**src/rtl/uart_tx_engine.sv**
```systemverilog
// UART transmit engine: latches one byte plus frame config, builds an 11-bit frame
// and shifts it out LSB-first on tx at the selected baud rate.
module uart_tx_engine #(
   parameter int unsigned CLK_HZ = 100_000_000,
   parameter int          CNT_W  = 19
) (
   input  logic       clk,
   input  logic       reset,
   input  logic       load,
   input  logic [7:0] data_in,
   input  logic [3:0] baud_sel,
   input  logic       eight,
   input  logic       pen,
   input  logic       ohel,
   output logic       tx,
   output logic       tx_rdy
);

   logic [7:0]       data_q, data_d;
   logic             eight_q, eight_d;
   logic             pen_q, pen_d;
   logic             ohel_q, ohel_d;
   logic [3:0]       sel_q, sel_d;
   logic             doit_q, doit_d;
   logic             ld_q, ld_d;
   logic [10:0]      shift_q, shift_d;
   logic [CNT_W-1:0] bt_cnt_q, bt_cnt_d;
   logic [3:0]       bit_cnt_q, bit_cnt_d;

   logic             accept;
   logic             btu;
   logic             done;
   logic             par;
   logic [CNT_W-1:0] k;

   function automatic logic [CNT_W-1:0] div_round(input int unsigned baud);
      return CNT_W'((CLK_HZ + baud / 2) / baud);
   endfunction

   // Codes 13..15 fall back to the fastest rate.
   function automatic logic [CNT_W-1:0] bit_time(input logic [3:0] sel);
      case (sel)
         4'd0:    return div_round(300);
         4'd1:    return div_round(600);
         4'd2:    return div_round(1200);
         4'd3:    return div_round(2400);
         4'd4:    return div_round(4800);
         4'd5:    return div_round(9600);
         4'd6:    return div_round(19200);
         4'd7:    return div_round(38400);
         4'd8:    return div_round(57600);
         4'd9:    return div_round(115200);
         4'd10:   return div_round(230400);
         4'd11:   return div_round(460800);
         default: return div_round(921600);
      endcase
   endfunction

   // NOTE: every signal written here gets its default first, so no path can infer a latch.
   always_comb begin
      data_d    = data_q;
      eight_d   = eight_q;
      pen_d     = pen_q;
      ohel_d    = ohel_q;
      sel_d     = sel_q;
      doit_d    = doit_q;
      ld_d      = 1'b0;
      shift_d   = shift_q;
      bt_cnt_d  = bt_cnt_q;
      bit_cnt_d = bit_cnt_q;

      accept = load & ~doit_q;
      k      = bit_time(sel_q);
      btu    = doit_q & ~ld_q & (bt_cnt_q == k - CNT_W'(1));
      done   = (bit_cnt_q == 4'd11);
      par    = (eight_q ? ^data_q : ^data_q[6:0]) ^ ohel_q;

      if (accept) begin
         data_d  = data_in;
         eight_d = eight;
         pen_d   = pen;
         ohel_d  = ohel;
         sel_d   = baud_sel;
         doit_d  = 1'b1;
         ld_d    = 1'b1;
      end

      // Frame is assembled one cycle after the load, from the latched config.
      if (ld_q) begin
         case ({eight_q, pen_q})
            2'b11:   shift_d = {1'b1, par, data_q, 1'b0};
            2'b10:   shift_d = {1'b1, 1'b1, data_q, 1'b0};
            2'b01:   shift_d = {1'b1, 1'b1, par, data_q[6:0], 1'b0};
            default: shift_d = {1'b1, 1'b1, 1'b1, data_q[6:0], 1'b0};
         endcase
      end

      if (done) begin
         doit_d    = 1'b0;
         bt_cnt_d  = '0;
         bit_cnt_d = '0;
      end else if (doit_q && !ld_q) begin
         if (btu) begin
            bt_cnt_d  = '0;
            shift_d   = {1'b1, shift_q[10:1]};
            bit_cnt_d = bit_cnt_q + 4'd1;
         end else begin
            bt_cnt_d  = bt_cnt_q + CNT_W'(1);
         end
      end
   end

   // NOTE: state uses non-blocking assignments so every flop samples pre-edge values.
   always_ff @(posedge clk or posedge reset) begin
      if (reset) begin
         data_q    <= '0;
         eight_q   <= 1'b0;
         pen_q     <= 1'b0;
         ohel_q    <= 1'b0;
         sel_q     <= '0;
         doit_q    <= 1'b0;
         ld_q      <= 1'b0;
         shift_q   <= 11'h7FF;
         bt_cnt_q  <= '0;
         bit_cnt_q <= '0;
      end else begin
         data_q    <= data_d;
         eight_q   <= eight_d;
         pen_q     <= pen_d;
         ohel_q    <= ohel_d;
         sel_q     <= sel_d;
         doit_q    <= doit_d;
         ld_q      <= ld_d;
         shift_q   <= shift_d;
         bt_cnt_q  <= bt_cnt_d;
         bit_cnt_q <= bit_cnt_d;
      end
   end

   // tx comes straight from a flop, so reset drives the line high without waiting for clk.
   assign tx     = shift_q[0];
   assign tx_rdy = ~doit_q;

endmodule

```
**config.mk**
```make
export PLATFORM = ihp-sg13g2
export DESIGN_NAME = uart_tx_engine
export DESIGN_NICKNAME = d
export VERILOG_FILES = /design/src/rtl/uart_tx_engine.sv
export SDC_FILE = /design/constraint.sdc
export NUM_CORES = 1
export LEC_CHECK = 0
export BUFFER_PORTS_ARGS = -buffer_cell sg13g2_buf_2
export CORE_MARGIN = 30
export CORE_UTILIZATION = 40
export CTS_CLUSTER_DIAMETER = 40
export DETAILED_ROUTE_END_ITERATION = 12
export PLACE_DENSITY = 0.67
export REMOVE_ABC_BUFFERS = 1
export SLEW_MARGIN = 20
export SYNTH_ARGS = -nofsm -noshare
export SYNTH_HDL_FRONTEND = slang
export SYNTH_SLANG_ARGS = --single-unit
```
**constraint.sdc**
```tcl
create_clock -name clk -period 2.2 [get_ports clk]
set_input_delay 0.11 -clock clk [delete_from_list [all_inputs] [get_ports clk]]
set_output_delay 0.11 -clock clk [all_outputs]
set_load 0.05 [all_outputs]
```
==> run summary, run 1 <==
=================================================================================
Well-tap cell count                                                             0
Via count of the first global-routing pass                                  2,580
Final hold violation count                                                      0
Most common library cell in the layout ignoring fill and taps        sg13g2_dfrbpq_1
Highest Clock Rate                                                      0.491 GHz
Post-CTS Hold Fix Bufs                                                          0
RSZ-0062 raised after global routing                                           no
Largest cells by area after synthesis                                sg13g2_dfrbpq_1 43%, sg13g2_mux2_1 11%, sg13g2_xnor2_1 5.3%
Flip-flop cell with the highest count after synthesis                sg13g2_dfrbpq_1
Slew Viols, Final                                                               0
Global-route congestion overflow total                                          0
Wire length reported by the detailed router                               9.52 mm
Clock tree root buffer cell                                          sg13g2_buf_4
Synthesized netlist cell count                                                349
Chip Width                                                                 180 µm
Global-route wire length before repair                                    15.7 mm
Worst Skew                                                             0.00813 ns
Critical path class                                                  register to register
Count of port buffers added during placement                                   19
Starting utilization of the core area                                       0.412
IO Pins                                                                        20
Number of different library cells in the post-synthesis netlist                34
Via density                                                                  6.29
Via Count                                                                   2,490
Register clock-pin slew on the reported worst setup and hold paths        0.05 ns
Maximum number of pins on one net before global-route repair                    9
Transition time at the pin with the least slew margin                    0.326 ns
Metal2 routed wirelength after detailed routing                           4.91 mm
Element type at the critical path end                                    register
Total leakage power                                                        523 nW
Total standard cell area after synthesis                              0.00580 mm²
Total negative setup slack                                                   0 ns
# diodes                                                                        0
Fraction of the cycle the final worst path needs                            0.925
Data arrival, critical path                                               2.16 ns
Site Rows                                                                      31
Worst-skew pair later-pin latency                                         0.24 ns
Post-CTS Setup Inserts                                                          0
Status                                                               finished, final reports clean
Total Metal3 wirelength after detailed routing                            4.31 mm
Maximum level of the CTS H-tree                                                 3
Highest ir drop seen on vdd                                               2890 µV
Layout-stage area growth over the synthesis result                          4.66%
CTS tree                                                                     done
CTS sink count                                                                 51
Initial antenna violation count                                                 0
Die footprint                                                          0.0325 mm²
Largest area contributor in the netlist                              sg13g2_dfrbpq_1
Antenna viol nets, final                                                        0
Detailed placement HPWL                                                   7.59 mm
Vert. Die Dim                                                              180 µm
Top fanout value on the critical path                                           8
Path class of the lowest-slack min-delay path                        input pin to register
Count of unresolved DRC violations after routing                                0
Critical path launch point type                                          register
Fraction of final layout cells sized beyond drive strength 1                0.106
Hold WS                                                                 0.0555 ns
Required time of the critical path                                        2.32 ns
Initial DRC count                                                             114
Highest-count cells in the layout ignoring fill and taps             51 x sg13g2_dfrbpq_1, 36 x sg13g2_inv_1, 36 x sg13g2_mux2_1
Max-fanout violation count                                                      0
Cts bufs inserted                                                               9
Per-cell routed wire length                                               24.0 µm
Min Tclk post-route                                                       2.03 ns
Number of buffers on the longest clock path                                     2
Part of the Yosys area used for sequential elements                         0.431
Routability-driven placement congestion ratio                               0.515
DR pass1 iterations                                                             4
CORE AREA                                                              0.0141 mm²
Max Cap Viol                                                                    0
Nets                                                                          411
Detailed-routed wire length on Metal4                                      294 µm
Total power per unit cell area                                         268 mW/mm²
Setup-failing EPs final                                                         0
#FFs+latches synth                                                             51
Worst max-slew margin expressed relative to the limit                       0.870
Number of filler cells placed in the layout                                   868
Portion of synthesized cell area occupied by the leading cell type          0.431
Total GRT Usage                                                            0.0405
Cells resized by post-CTS repair                                                0
Syn Area/Cell                                                            16.6 µm²
Synthesis warning total                                                         1
=================================================================================
## state kept, by name, indices dropped and copies added, names as in the netlist
signal     count
bit_cnt_q      4
bt_cnt_q      19
data_q         8
doit_q         1
eight_q        1
ld_q           1
ohel_q         1
pen_q          1
sel_q          4
shift_q       11
## cell type report
class / instances / area, µm² / share of cell area
clock buffer: 9 / 131 / 0.0215
clock inverter: 5 / 27.2 / 0.00448
inverter: 31 / 169 / 0.0278
multi-input combinational: 248 / 2810 / 0.463
sequential: 51 / 2500 / 0.412
timing repair buffer: 52 / 434 / 0.0714
## worst max-delay path: stages (launching register included)
cell and delay (ns):
sg13g2_dfrbpq_1 0.27, sg13g2_buf_1 0.21, sg13g2_a21o_1 0.18, sg13g2_o21ai_1 0.07, sg13g2_a22oi_1 0.09, sg13g2_nand4_1 0.19
sg13g2_nor4_1 0.21, sg13g2_and3_2 0.23, sg13g2_nand2b_2 0.11, sg13g2_buf_1 0.19, sg13g2_mux2_1 0.17
## synthesized netlist by cell type (5+ instances only)
| library cell | count |
|---|---|
| sg13g2_dfrbpq_1 | 51 |
| sg13g2_mux2_1 | 36 |
| sg13g2_nor2_1 | 33 |
| sg13g2_inv_1 | 31 |
| sg13g2_o21ai_1 | 24 |
| sg13g2_xnor2_1 | 21 |
| sg13g2_nand2_1 | 17 |
| sg13g2_nand3_1 | 16 |
| sg13g2_a21oi_1 | 12 |
| sg13g2_nor2b_1 | 12 |
| sg13g2_a22oi_1 | 10 |
| sg13g2_buf_8 | 9 |
| sg13g2_xor2_1 | 8 |
| sg13g2_a221oi_1 | 7 |
| sg13g2_nor3_1 | 7 |
| sg13g2_and2_1 | 6 |
| sg13g2_nand4_1 | 6 |
| sg13g2_nand2b_1 | 5 |
## per-stage QoR
| stage | instances | cell area [µm²] | utilization | setup slack (ns) | power (mW) |
|---|---|---|---|---|---|
| after detailed placement | 382 | 5910 | 0.420 | 0.212 | 1.28 |
| after floorplan | 330 | 5480 | - | 0.389 | 1.27 |
| after global routing | 396 | 6070 | 0.432 | 0.000880 | 1.68 |
| after global placement | 382 | 5910 | 0.420 | 0.269 | 1.28 |
| after CTS | 396 | 6070 | 0.432 | 0.191 | 1.64 |
| final | 396 | 6070 | 0.432 | 0.165 | 1.63 |
## metal layers
metal | share of wire | GRT usage
Metal3 | 0.45 | 0.0673
Metal2 | 0.52 | 0.0978
Metal4 | 0.031 | 0
Metal5 | 0 | 0
## power breakdown
| group | switching, mW | internal (mW) | total, mW |
|---|---|---|---|
| combinational | 0.0148 | 0.00977 | 0.0246 |
| sequential | 0 | 1.24 | 1.24 |
| clock | 0.208 | 0.158 | 0.366 |
| total | 0.223 | 1.41 | 1.63 |
## kinds of logic after synthesis
logic type / share of synthesized area
flip-flops: 0.431
AND/OR/NAND/NOR: 0.198
AO/OA/AOI/OAI: 0.101
buffers and inverters: 0.0845
multiplexers: 0.113
XOR/XNOR: 0.0726
## worst paths after layout
check | depth (start not counted) | from | slack (ns) | endpoint
worst max register to register | 10 | sel_q[1]$_DFFE_PP0P_ | 0.17 | shift_q[9]$_DFF_PP1_
worst min-delay path | 3 | load | 0.06 | doit_q$_DFFE_PP0P_
worst max-delay path | 10 | sel_q[1]$_DFFE_PP0P_ | 0.17 | shift_q[9]$_DFF_PP1_
worst min register to register | 1 | shift_q[7]$_DFF_PP1_ | 0.32 | shift_q[6]$_DFF_PP1_
max in group asynchronous | 4 | reset | 1.54 | bit_cnt_q[2]$_DFFE_PP0P_
min in group asynchronous | 2 | reset | 0.17 | bt_cnt_q[9]$_DFFE_PP0P_
No activity file was read; power rests on OpenSTA's default activity.
==> inputs of run 2 (changes only) <==
Settings changed: CELL_PAD_IN_SITES_DETAIL_PLACEMENT set to 1, CELL_PAD_IN_SITES_GLOBAL_PLACEMENT set to 1, PLACE_DENSITY 0.67 to 0.78.
==> run summary, run 2 (synthesized netlist as in run 1, its figures left out) <==
=================================================================================
Cts bufs inserted                                                               9   unchanged
Total leakage power                                                        478 nW   was 523 nW
Top fanout value on the critical path                                           8   unchanged
CTS sink count                                                                 51   unchanged
Number of cells after detailed placement                                      387   was 382
Hold WS                                                                 0.0631 ns   was 0.0555 ns
Highest ir drop seen on vdd                                               1720 µV   was 2890 µV
Non-Filler Cell Area, Final                                           0.00611 mm²   was 0.00607 mm²
Slew Viols, Final                                                               0   unchanged
Via count of the first global-routing pass                                  2,771   was 2,580
Number of flip-flops in the largest register                                   19   unchanged
Worst-case setup margin in the final layout                              0.154 ns   was 0.165 ns
Setup-failing EPs final                                                         0   unchanged
Worst max-slew margin expressed relative to the limit                       0.861   was 0.870
Maximum number of pins on one net before global-route repair                    9   unchanged
Fraction of final layout cells sized beyond drive strength 1                0.110   was 0.106
CORE AREA                                                              0.0141 mm²   unchanged
Data arrival, critical path                                               2.16 ns   about the same
Maximum level of the CTS H-tree                                                 3   unchanged
Die footprint                                                          0.0325 mm²   unchanged
Ordered list of cells on the worst path                              buf_1, nand2b_2, o21ai_1, a221oi_1, nand4_1, nor4_1, and3_2, nand2b_2, buf_2, mux2_1   was buf_1, a21o_1, o21ai_1, a22oi_1, nand4_1, nor4_1, and3_2, nand2b_2, buf_1, mux2_1
Highest Clock Rate                                                      0.489 GHz   was 0.491 GHz
Global-route congestion overflow total                                          0   unchanged
Routability-driven placement congestion ratio                               0.481   was 0.515
Final Non-Filler Cells                                                        401   was 396
DP Worst Slack                                                           0.198 ns   was 0.212 ns
Total GRT Usage                                                            0.0472   was 0.0405
Critical path launch point type                                          register   unchanged
Initial DRC count                                                             157   was 114
Cell Area, Placed                                                     0.00595 mm²   was 0.00591 mm²
Post-CTS Setup Inserts                                                          0   unchanged
Registers with the highest flip-flop counts                          bt_cnt_q (19), shift_q (11), data_q (8)   unchanged
RSZ-0062 raised after global routing                                           no   unchanged
Final hold violation count                                                      0   unchanged
Top reg by flops                                                         bt_cnt_q   unchanged
Critical path class                                                  register to register   unchanged
Hold path startpoint                                                         load   unchanged
Transition time at the pin with the least slew margin                    0.349 ns   was 0.326 ns
Worst-skew pair later-pin latency                                         0.23 ns   was 0.24 ns
Layout-stage area growth over the synthesis result                          5.35%   was 4.66%
Vert. Die Dim                                                              180 µm   unchanged
Number of buffers on the longest clock path                                     2   unchanged
Path class of the lowest-slack min-delay path                        input pin to register   unchanged
Site Rows                                                                      31   unchanged
Via Count                                                                   2,603   was 2,490
CTS tree                                                                     done   unchanged
# diodes                                                                        0   unchanged
Required time of the critical path                                        2.31 ns   was 2.32 ns
Most common library cell in the layout ignoring fill and taps        sg13g2_dfrbpq_1   unchanged
Min Tclk post-route                                                       2.05 ns   was 2.03 ns
Largest incremental delay on the critical path                            0.28 ns   was 0.27 ns
Wire length reported by the detailed router                               11.3 mm   was 9.52 mm
Starting utilization of the core area                                       0.412   unchanged
Count of port buffers added during placement                                   19   unchanged
Highest-count cells in the layout ignoring fill and taps             51 x sg13g2_dfrbpq_1, 36 x sg13g2_inv_1, 36 x sg13g2_mux2_1   unchanged
Per-cell routed wire length                                               28.2 µm   was 24.0 µm
Most common cell on crit path                                        sg13g2_nand2b_2   was sg13g2_buf_1
DR pass1 iterations                                                             4   unchanged
Register clock-pin slew on the reported worst setup and hold paths        0.05 ns   about the same
Worst Skew                                                             0.00419 ns   was 0.00813 ns
Cell type group with the largest total delay on the critical path    simple AND/OR/NAND/NOR gates   unchanged
Launch point of the critical path                                    sel_q[3]$_DFFE_PP0P_   was sel_q[1]$_DFFE_PP0P_
Clock tree root buffer cell                                          sg13g2_buf_4   unchanged
Pwr Total                                                                 1.62 mW   was 1.63 mW
Critical path buffers and inverters                                             2   unchanged
Via density                                                                  6.49   was 6.29
Well-tap cell count                                                             0   unchanged
Antenna viol nets, final                                                        0   unchanged
Total power per unit cell area                                         265 mW/mm²   was 268 mW/mm²
Critical Path Slowest Stage Cell                                     sg13g2_dfrbpq_1   unchanged
Chip Width                                                                 180 µm   unchanged
Nets                                                                          416   was 411
IO Pins                                                                        20   unchanged
Detailed placement HPWL                                                   8.99 mm   was 7.59 mm
Global-route wire length before repair                                    18.3 mm   was 15.7 mm
Worst flop-to-flop path startpoint                                   sel_q[3]$_DFFE_PP0P_   was sel_q[1]$_DFFE_PP0P_
Status                                                               finished, final reports clean   unchanged
Max Cap Viol                                                                    0   unchanged
Total negative setup slack                                                   0 ns   unchanged
Core Util, Final                                                            0.434   was 0.432
Fraction of the cycle the final worst path needs                            0.930   was 0.925
Initial antenna violation count                                                 0   unchanged
Element type at the critical path end                                    register   unchanged
Max-fanout violation count                                                      0   unchanged
Count of unresolved DRC violations after routing                                0   unchanged
=================================================================================
[run 2: changes by cell type in the layout (fill, tap and decap cells not counted)]
cell / change
sg13g2_buf_1: +3
sg13g2_buf_2: +2
[run 2: path summary, 6_finish.rpt]
check	to	slack (ns)	cells after the start
setup / recovery	shift_q[6]$_DFF_PP1_	0.15	10
hold / removal	doit_q$_DFFE_PP0P_	0.06	3
setup reg to reg	shift_q[6]$_DFF_PP1_	0.15	10
hold reg to reg	data_q[7]$_DFFE_PP0P_	0.33	1
max in group asynchronous	bit_cnt_q[3]$_DFFE_PP0P_	1.53	4
min in group asynchronous	data_q[5]$_DFFE_PP0P_	0.21	2
[run 2: power by group]
part,internal (mW),switching [mW]
Sequential,1.24,0
Clock,0.158,0.198
Combinational,0.00977,0.0153
Total,1.41,0.214
[run 2: worst min-delay path: stages]
cell            delay, ns
sg13g2_buf_2         0.06
sg13g2_inv_1         0.03
sg13g2_a21oi_1       0.05
[run 2: routing by layer]
layer   GRT usage  wire, µm  vias up
Metal1          -         -     1334
Metal2      0.123      6250     1223
Metal3     0.0717      4810       46
Metal4          0       268        0
Metal5          0         0        -
[run 2: cell type report]
class	instances	area, µm²
Sequential cell	51	2500
Inverter	31	169
Clock buffer	9	131
Clock inverter	5	27.2
Timing Repair Buffer	57	474
Multi-Input combinational cell	248	2810
Fill cell	1014	7950
[run 2: what timing repair did]
| item | CTS | global route |
|---|---|---|
| endpoints found under the hold margin | 0 | 0 |
| resized for setup | 0 | 1 |
| endpoints found under the setup margin | 0 | 2 |
| hold buffers | 0 | 0 |
==> inputs of run 3 (changes only) <==
Settings changed: CAP_MARGIN set to 20, CORE_ASPECT_RATIO set to 1.1, PLACE_DENSITY 0.78 to 0.76.
==> run summary, run 3 (synthesized netlist as in run 1, its figures left out) <==
=================================================================================
Initial DRC count                                                             158   was 157
Number of buffers on the longest clock path                                     2   unchanged
Number of flip-flops in the largest register                                   19   unchanged
Antenna viol nets, final                                                        0   unchanged
Via count of the first global-routing pass                                  2,674   was 2,771
Number of filler cells placed in the layout                                   998   was 1,014
Min Tclk post-route                                                       1.99 ns   was 2.05 ns
Well-tap cell count                                                             0   unchanged
CORE AREA                                                              0.0143 mm²   was 0.0141 mm²
Total power per unit cell area                                         269 mW/mm²   was 265 mW/mm²
Register-to-Register Path Depth                                                10   unchanged
Total negative setup slack                                                   0 ns   unchanged
Hold WS                                                                 0.0641 ns   was 0.0631 ns
Post-CTS Hold Fix Bufs                                                          0   unchanged
End of the worst hold path                                           data_q[4]$_DFFE_PP0P_   was doit_q$_DFFE_PP0P_
Critical Path Slowest Stage Cell                                     sg13g2_dfrbpq_1   unchanged
Fraction of the cycle the final worst path needs                            0.903   was 0.930
Detailed placement HPWL                                                   9.02 mm   was 8.99 mm
Registers with the highest flip-flop counts                          bt_cnt_q (19), shift_q (11), data_q (8)   unchanged
Worst flop-to-flop path startpoint                                   sel_q[1]$_DFFE_PP0P_   was sel_q[3]$_DFFE_PP0P_
DR pass1 iterations                                                             4   unchanged
Fraction of final layout cells sized beyond drive strength 1                0.104   was 0.110
Global-route congestion overflow total                                          0   unchanged
Post-CTS Setup Inserts                                                          0   unchanged
Critical path class                                                  register to register   unchanged
Register Area                                                         0.00250 mm²   unchanged
Cell Area, Placed                                                     0.00589 mm²   was 0.00595 mm²
Starting utilization of the core area                                       0.407   was 0.412
Transition time at the pin with the least slew margin                    0.300 ns   was 0.349 ns
Count of unresolved DRC violations after routing                                0   unchanged
Vert. Die Dim                                                              186 µm   was 180 µm
Routability-driven placement congestion ratio                               0.507   was 0.481
Path class of the lowest-slack min-delay path                        input pin to register   unchanged
Total GRT Usage                                                            0.0478   was 0.0472
Top reg by flops                                                         bt_cnt_q   unchanged
Worst-skew pair later-pin latency                                         0.23 ns   about the same
Max Cap Viol                                                                    0   unchanged
Slew Viols, Final                                                               0   unchanged
Area taken by multi-input logic gates                                 0.00281 mm²   unchanged
Detailed-routed wire length on Metal4                                      315 µm   was 268 µm
Global-route wire length before repair                                    17.8 mm   was 18.3 mm
Core Util, Final                                                            0.425   was 0.434
Clock tree root buffer cell                                          sg13g2_buf_4   unchanged
Nets                                                                          411   was 416
Max-fanout violation count                                                      0   unchanged
Total Metal3 wirelength after detailed routing                            4.81 mm   about the same
Data arrival, critical path                                               2.10 ns   was 2.16 ns
Maximum number of pins on one net before global-route repair                    9   unchanged
Metal4 capacity usage during global routing                              0.000837   was 0
Maximum level of the CTS H-tree                                                 3   unchanged
Cell type group with the largest total delay on the critical path    simple AND/OR/NAND/NOR gates   unchanged
Instance count along the most critical hold path                                2   was 3
Total leakage power                                                        500 nW   was 478 nW
Count of port buffers added during placement                                   19   unchanged
# diodes                                                                        0   unchanged
Most Crowded Layer GR                                                      Metal2   unchanged
Metal2 routed wirelength after detailed routing                           6.05 mm   was 6.25 mm
CTS sink count                                                                 51   unchanged
Per-cell routed wire length                                               28.2 µm   about the same
Setup slack of the worst register-to-register path                        0.21 ns   was 0.15 ns
Ordered list of cells on the worst path                              buf_1, nand2b_2, a21o_1, a22oi_1, nand4_1, nor4_1, and3_2, nand2b_2, buf_1, mux2_1   was buf_1, nand2b_2, o21ai_1, a221oi_1, nand4_1, nor4_1, and3_2, nand2b_2, buf_2, mux2_1
Critical path buffers and inverters                                             2   unchanged
Non-Filler Cell Area, Final                                           0.00605 mm²   was 0.00611 mm²
CTS tree                                                                     done   unchanged
Register clock-pin slew on the reported worst setup and hold paths        0.05 ns   about the same
Via Count                                                                   2,551   was 2,603
Wire length reported by the detailed router                               11.2 mm   was 11.3 mm
Highest Clock Rate                                                      0.503 GHz   was 0.489 GHz
Hold path startpoint                                                   data_in[4]   was load
Largest incremental delay on the critical path                            0.24 ns   was 0.28 ns
Die footprint                                                          0.0326 mm²   was 0.0325 mm²
Global Route Metal3 Usage                                                  0.0725   was 0.0717
Initial antenna violation count                                                 0   unchanged
Most common library cell in the layout ignoring fill and taps        sg13g2_dfrbpq_1   unchanged
Pwr Total                                                                 1.63 mW   was 1.62 mW
Layout-stage area growth over the synthesis result                          4.38%   was 5.35%
Cts bufs inserted                                                               9   unchanged
Launch point of the critical path                                    sel_q[1]$_DFFE_PP0P_   was sel_q[3]$_DFFE_PP0P_
Endpoint of the worst-slack reg-to-reg timing path                   shift_q[7]$_DFF_PP1_   was shift_q[6]$_DFF_PP1_
Via density                                                                  6.44   was 6.49
IO Pins                                                                        20   unchanged
Worst Skew                                                             0.00575 ns   was 0.00419 ns
Highest-count cells in the layout ignoring fill and taps             51 x sg13g2_dfrbpq_1, 36 x sg13g2_inv_1, 36 x sg13g2_mux2_1   unchanged
RSZ-0062 raised after global routing                                           no   unchanged
Cells resized by post-CTS repair                                                0   unchanged
Top fanout value on the critical path                                           8   unchanged
Element type at the critical path end                                    register   unchanged
Critical path launch point type                                          register   unchanged
GR Layer Usage Metal2                                                       0.125   was 0.123
Required time of the critical path                                        2.31 ns   about the same
Final hold violation count                                                      0   unchanged
Highest ir drop seen on vdd                                               2920 µV   was 1720 µV
Setup-failing EPs final                                                         0   unchanged
Site Rows                                                                      33   was 31
Chip Width                                                                 175 µm   was 180 µm
Worst max-slew margin expressed relative to the limit                       0.881   was 0.861
Status                                                               finished, final reports clean   unchanged
=================================================================================
## run 3: cell count changes in the layout (fill, tap and decap cells not counted), sizes merged
cell / change
buf: -5
## run 3: worst max path at each step
stage | end | slack, ns | depth (start not counted)
floorplan | shift_q[9]$_DFF_PP1_ | 0.39 | 8
finish | shift_q[7]$_DFF_PP1_ | 0.21 | 10
global route | shift_q[7]$_DFF_PP1_ | 0.05 | 10
global placement | shift_q[9]$_DFF_PP1_ | 0.31 | 10
detailed placement | shift_q[8]$_DFF_PP1_ | 0.24 | 10
CTS | shift_q[7]$_DFF_PP1_ | 0.24 | 10
## run 3: final cells by class
| class | count | area share |
|---|---|---|
| clock inverters | 5 | 0.00450 |
| flip-flops and latches | 51 | 0.413 |
| multi-input cells | 248 | 0.464 |
| clock buffers | 9 | 0.0216 |
| repair buffers | 52 | 0.0689 |
| inverters | 31 | 0.0279 |
## run 3: power breakdown
part	internal, mW	switching [mW]
Clock	0.158	0.208
Sequential	1.24	0
Combinational	0.00952	0.0154
## run 3: metrics by stage
| stage | std cells | setup WS, ns |
|---|---|---|
| 3_5_place_dp | 382 | 0.239 |
| 3_3_place_gp | 382 | 0.313 |
| 2_1_floorplan | 330 | 0.389 |
| 5_1_grt | 396 | 0.0507 |
| 4_1_cts | 396 | 0.236 |
| 6_report | 396 | 0.214 |
## run 3: per-layer routing
layer	up-vias	share of wire
Metal2	1175	0.54
Metal3	48	0.43
Metal5	-	0
Metal1	1328	-
Metal4	0	0.028
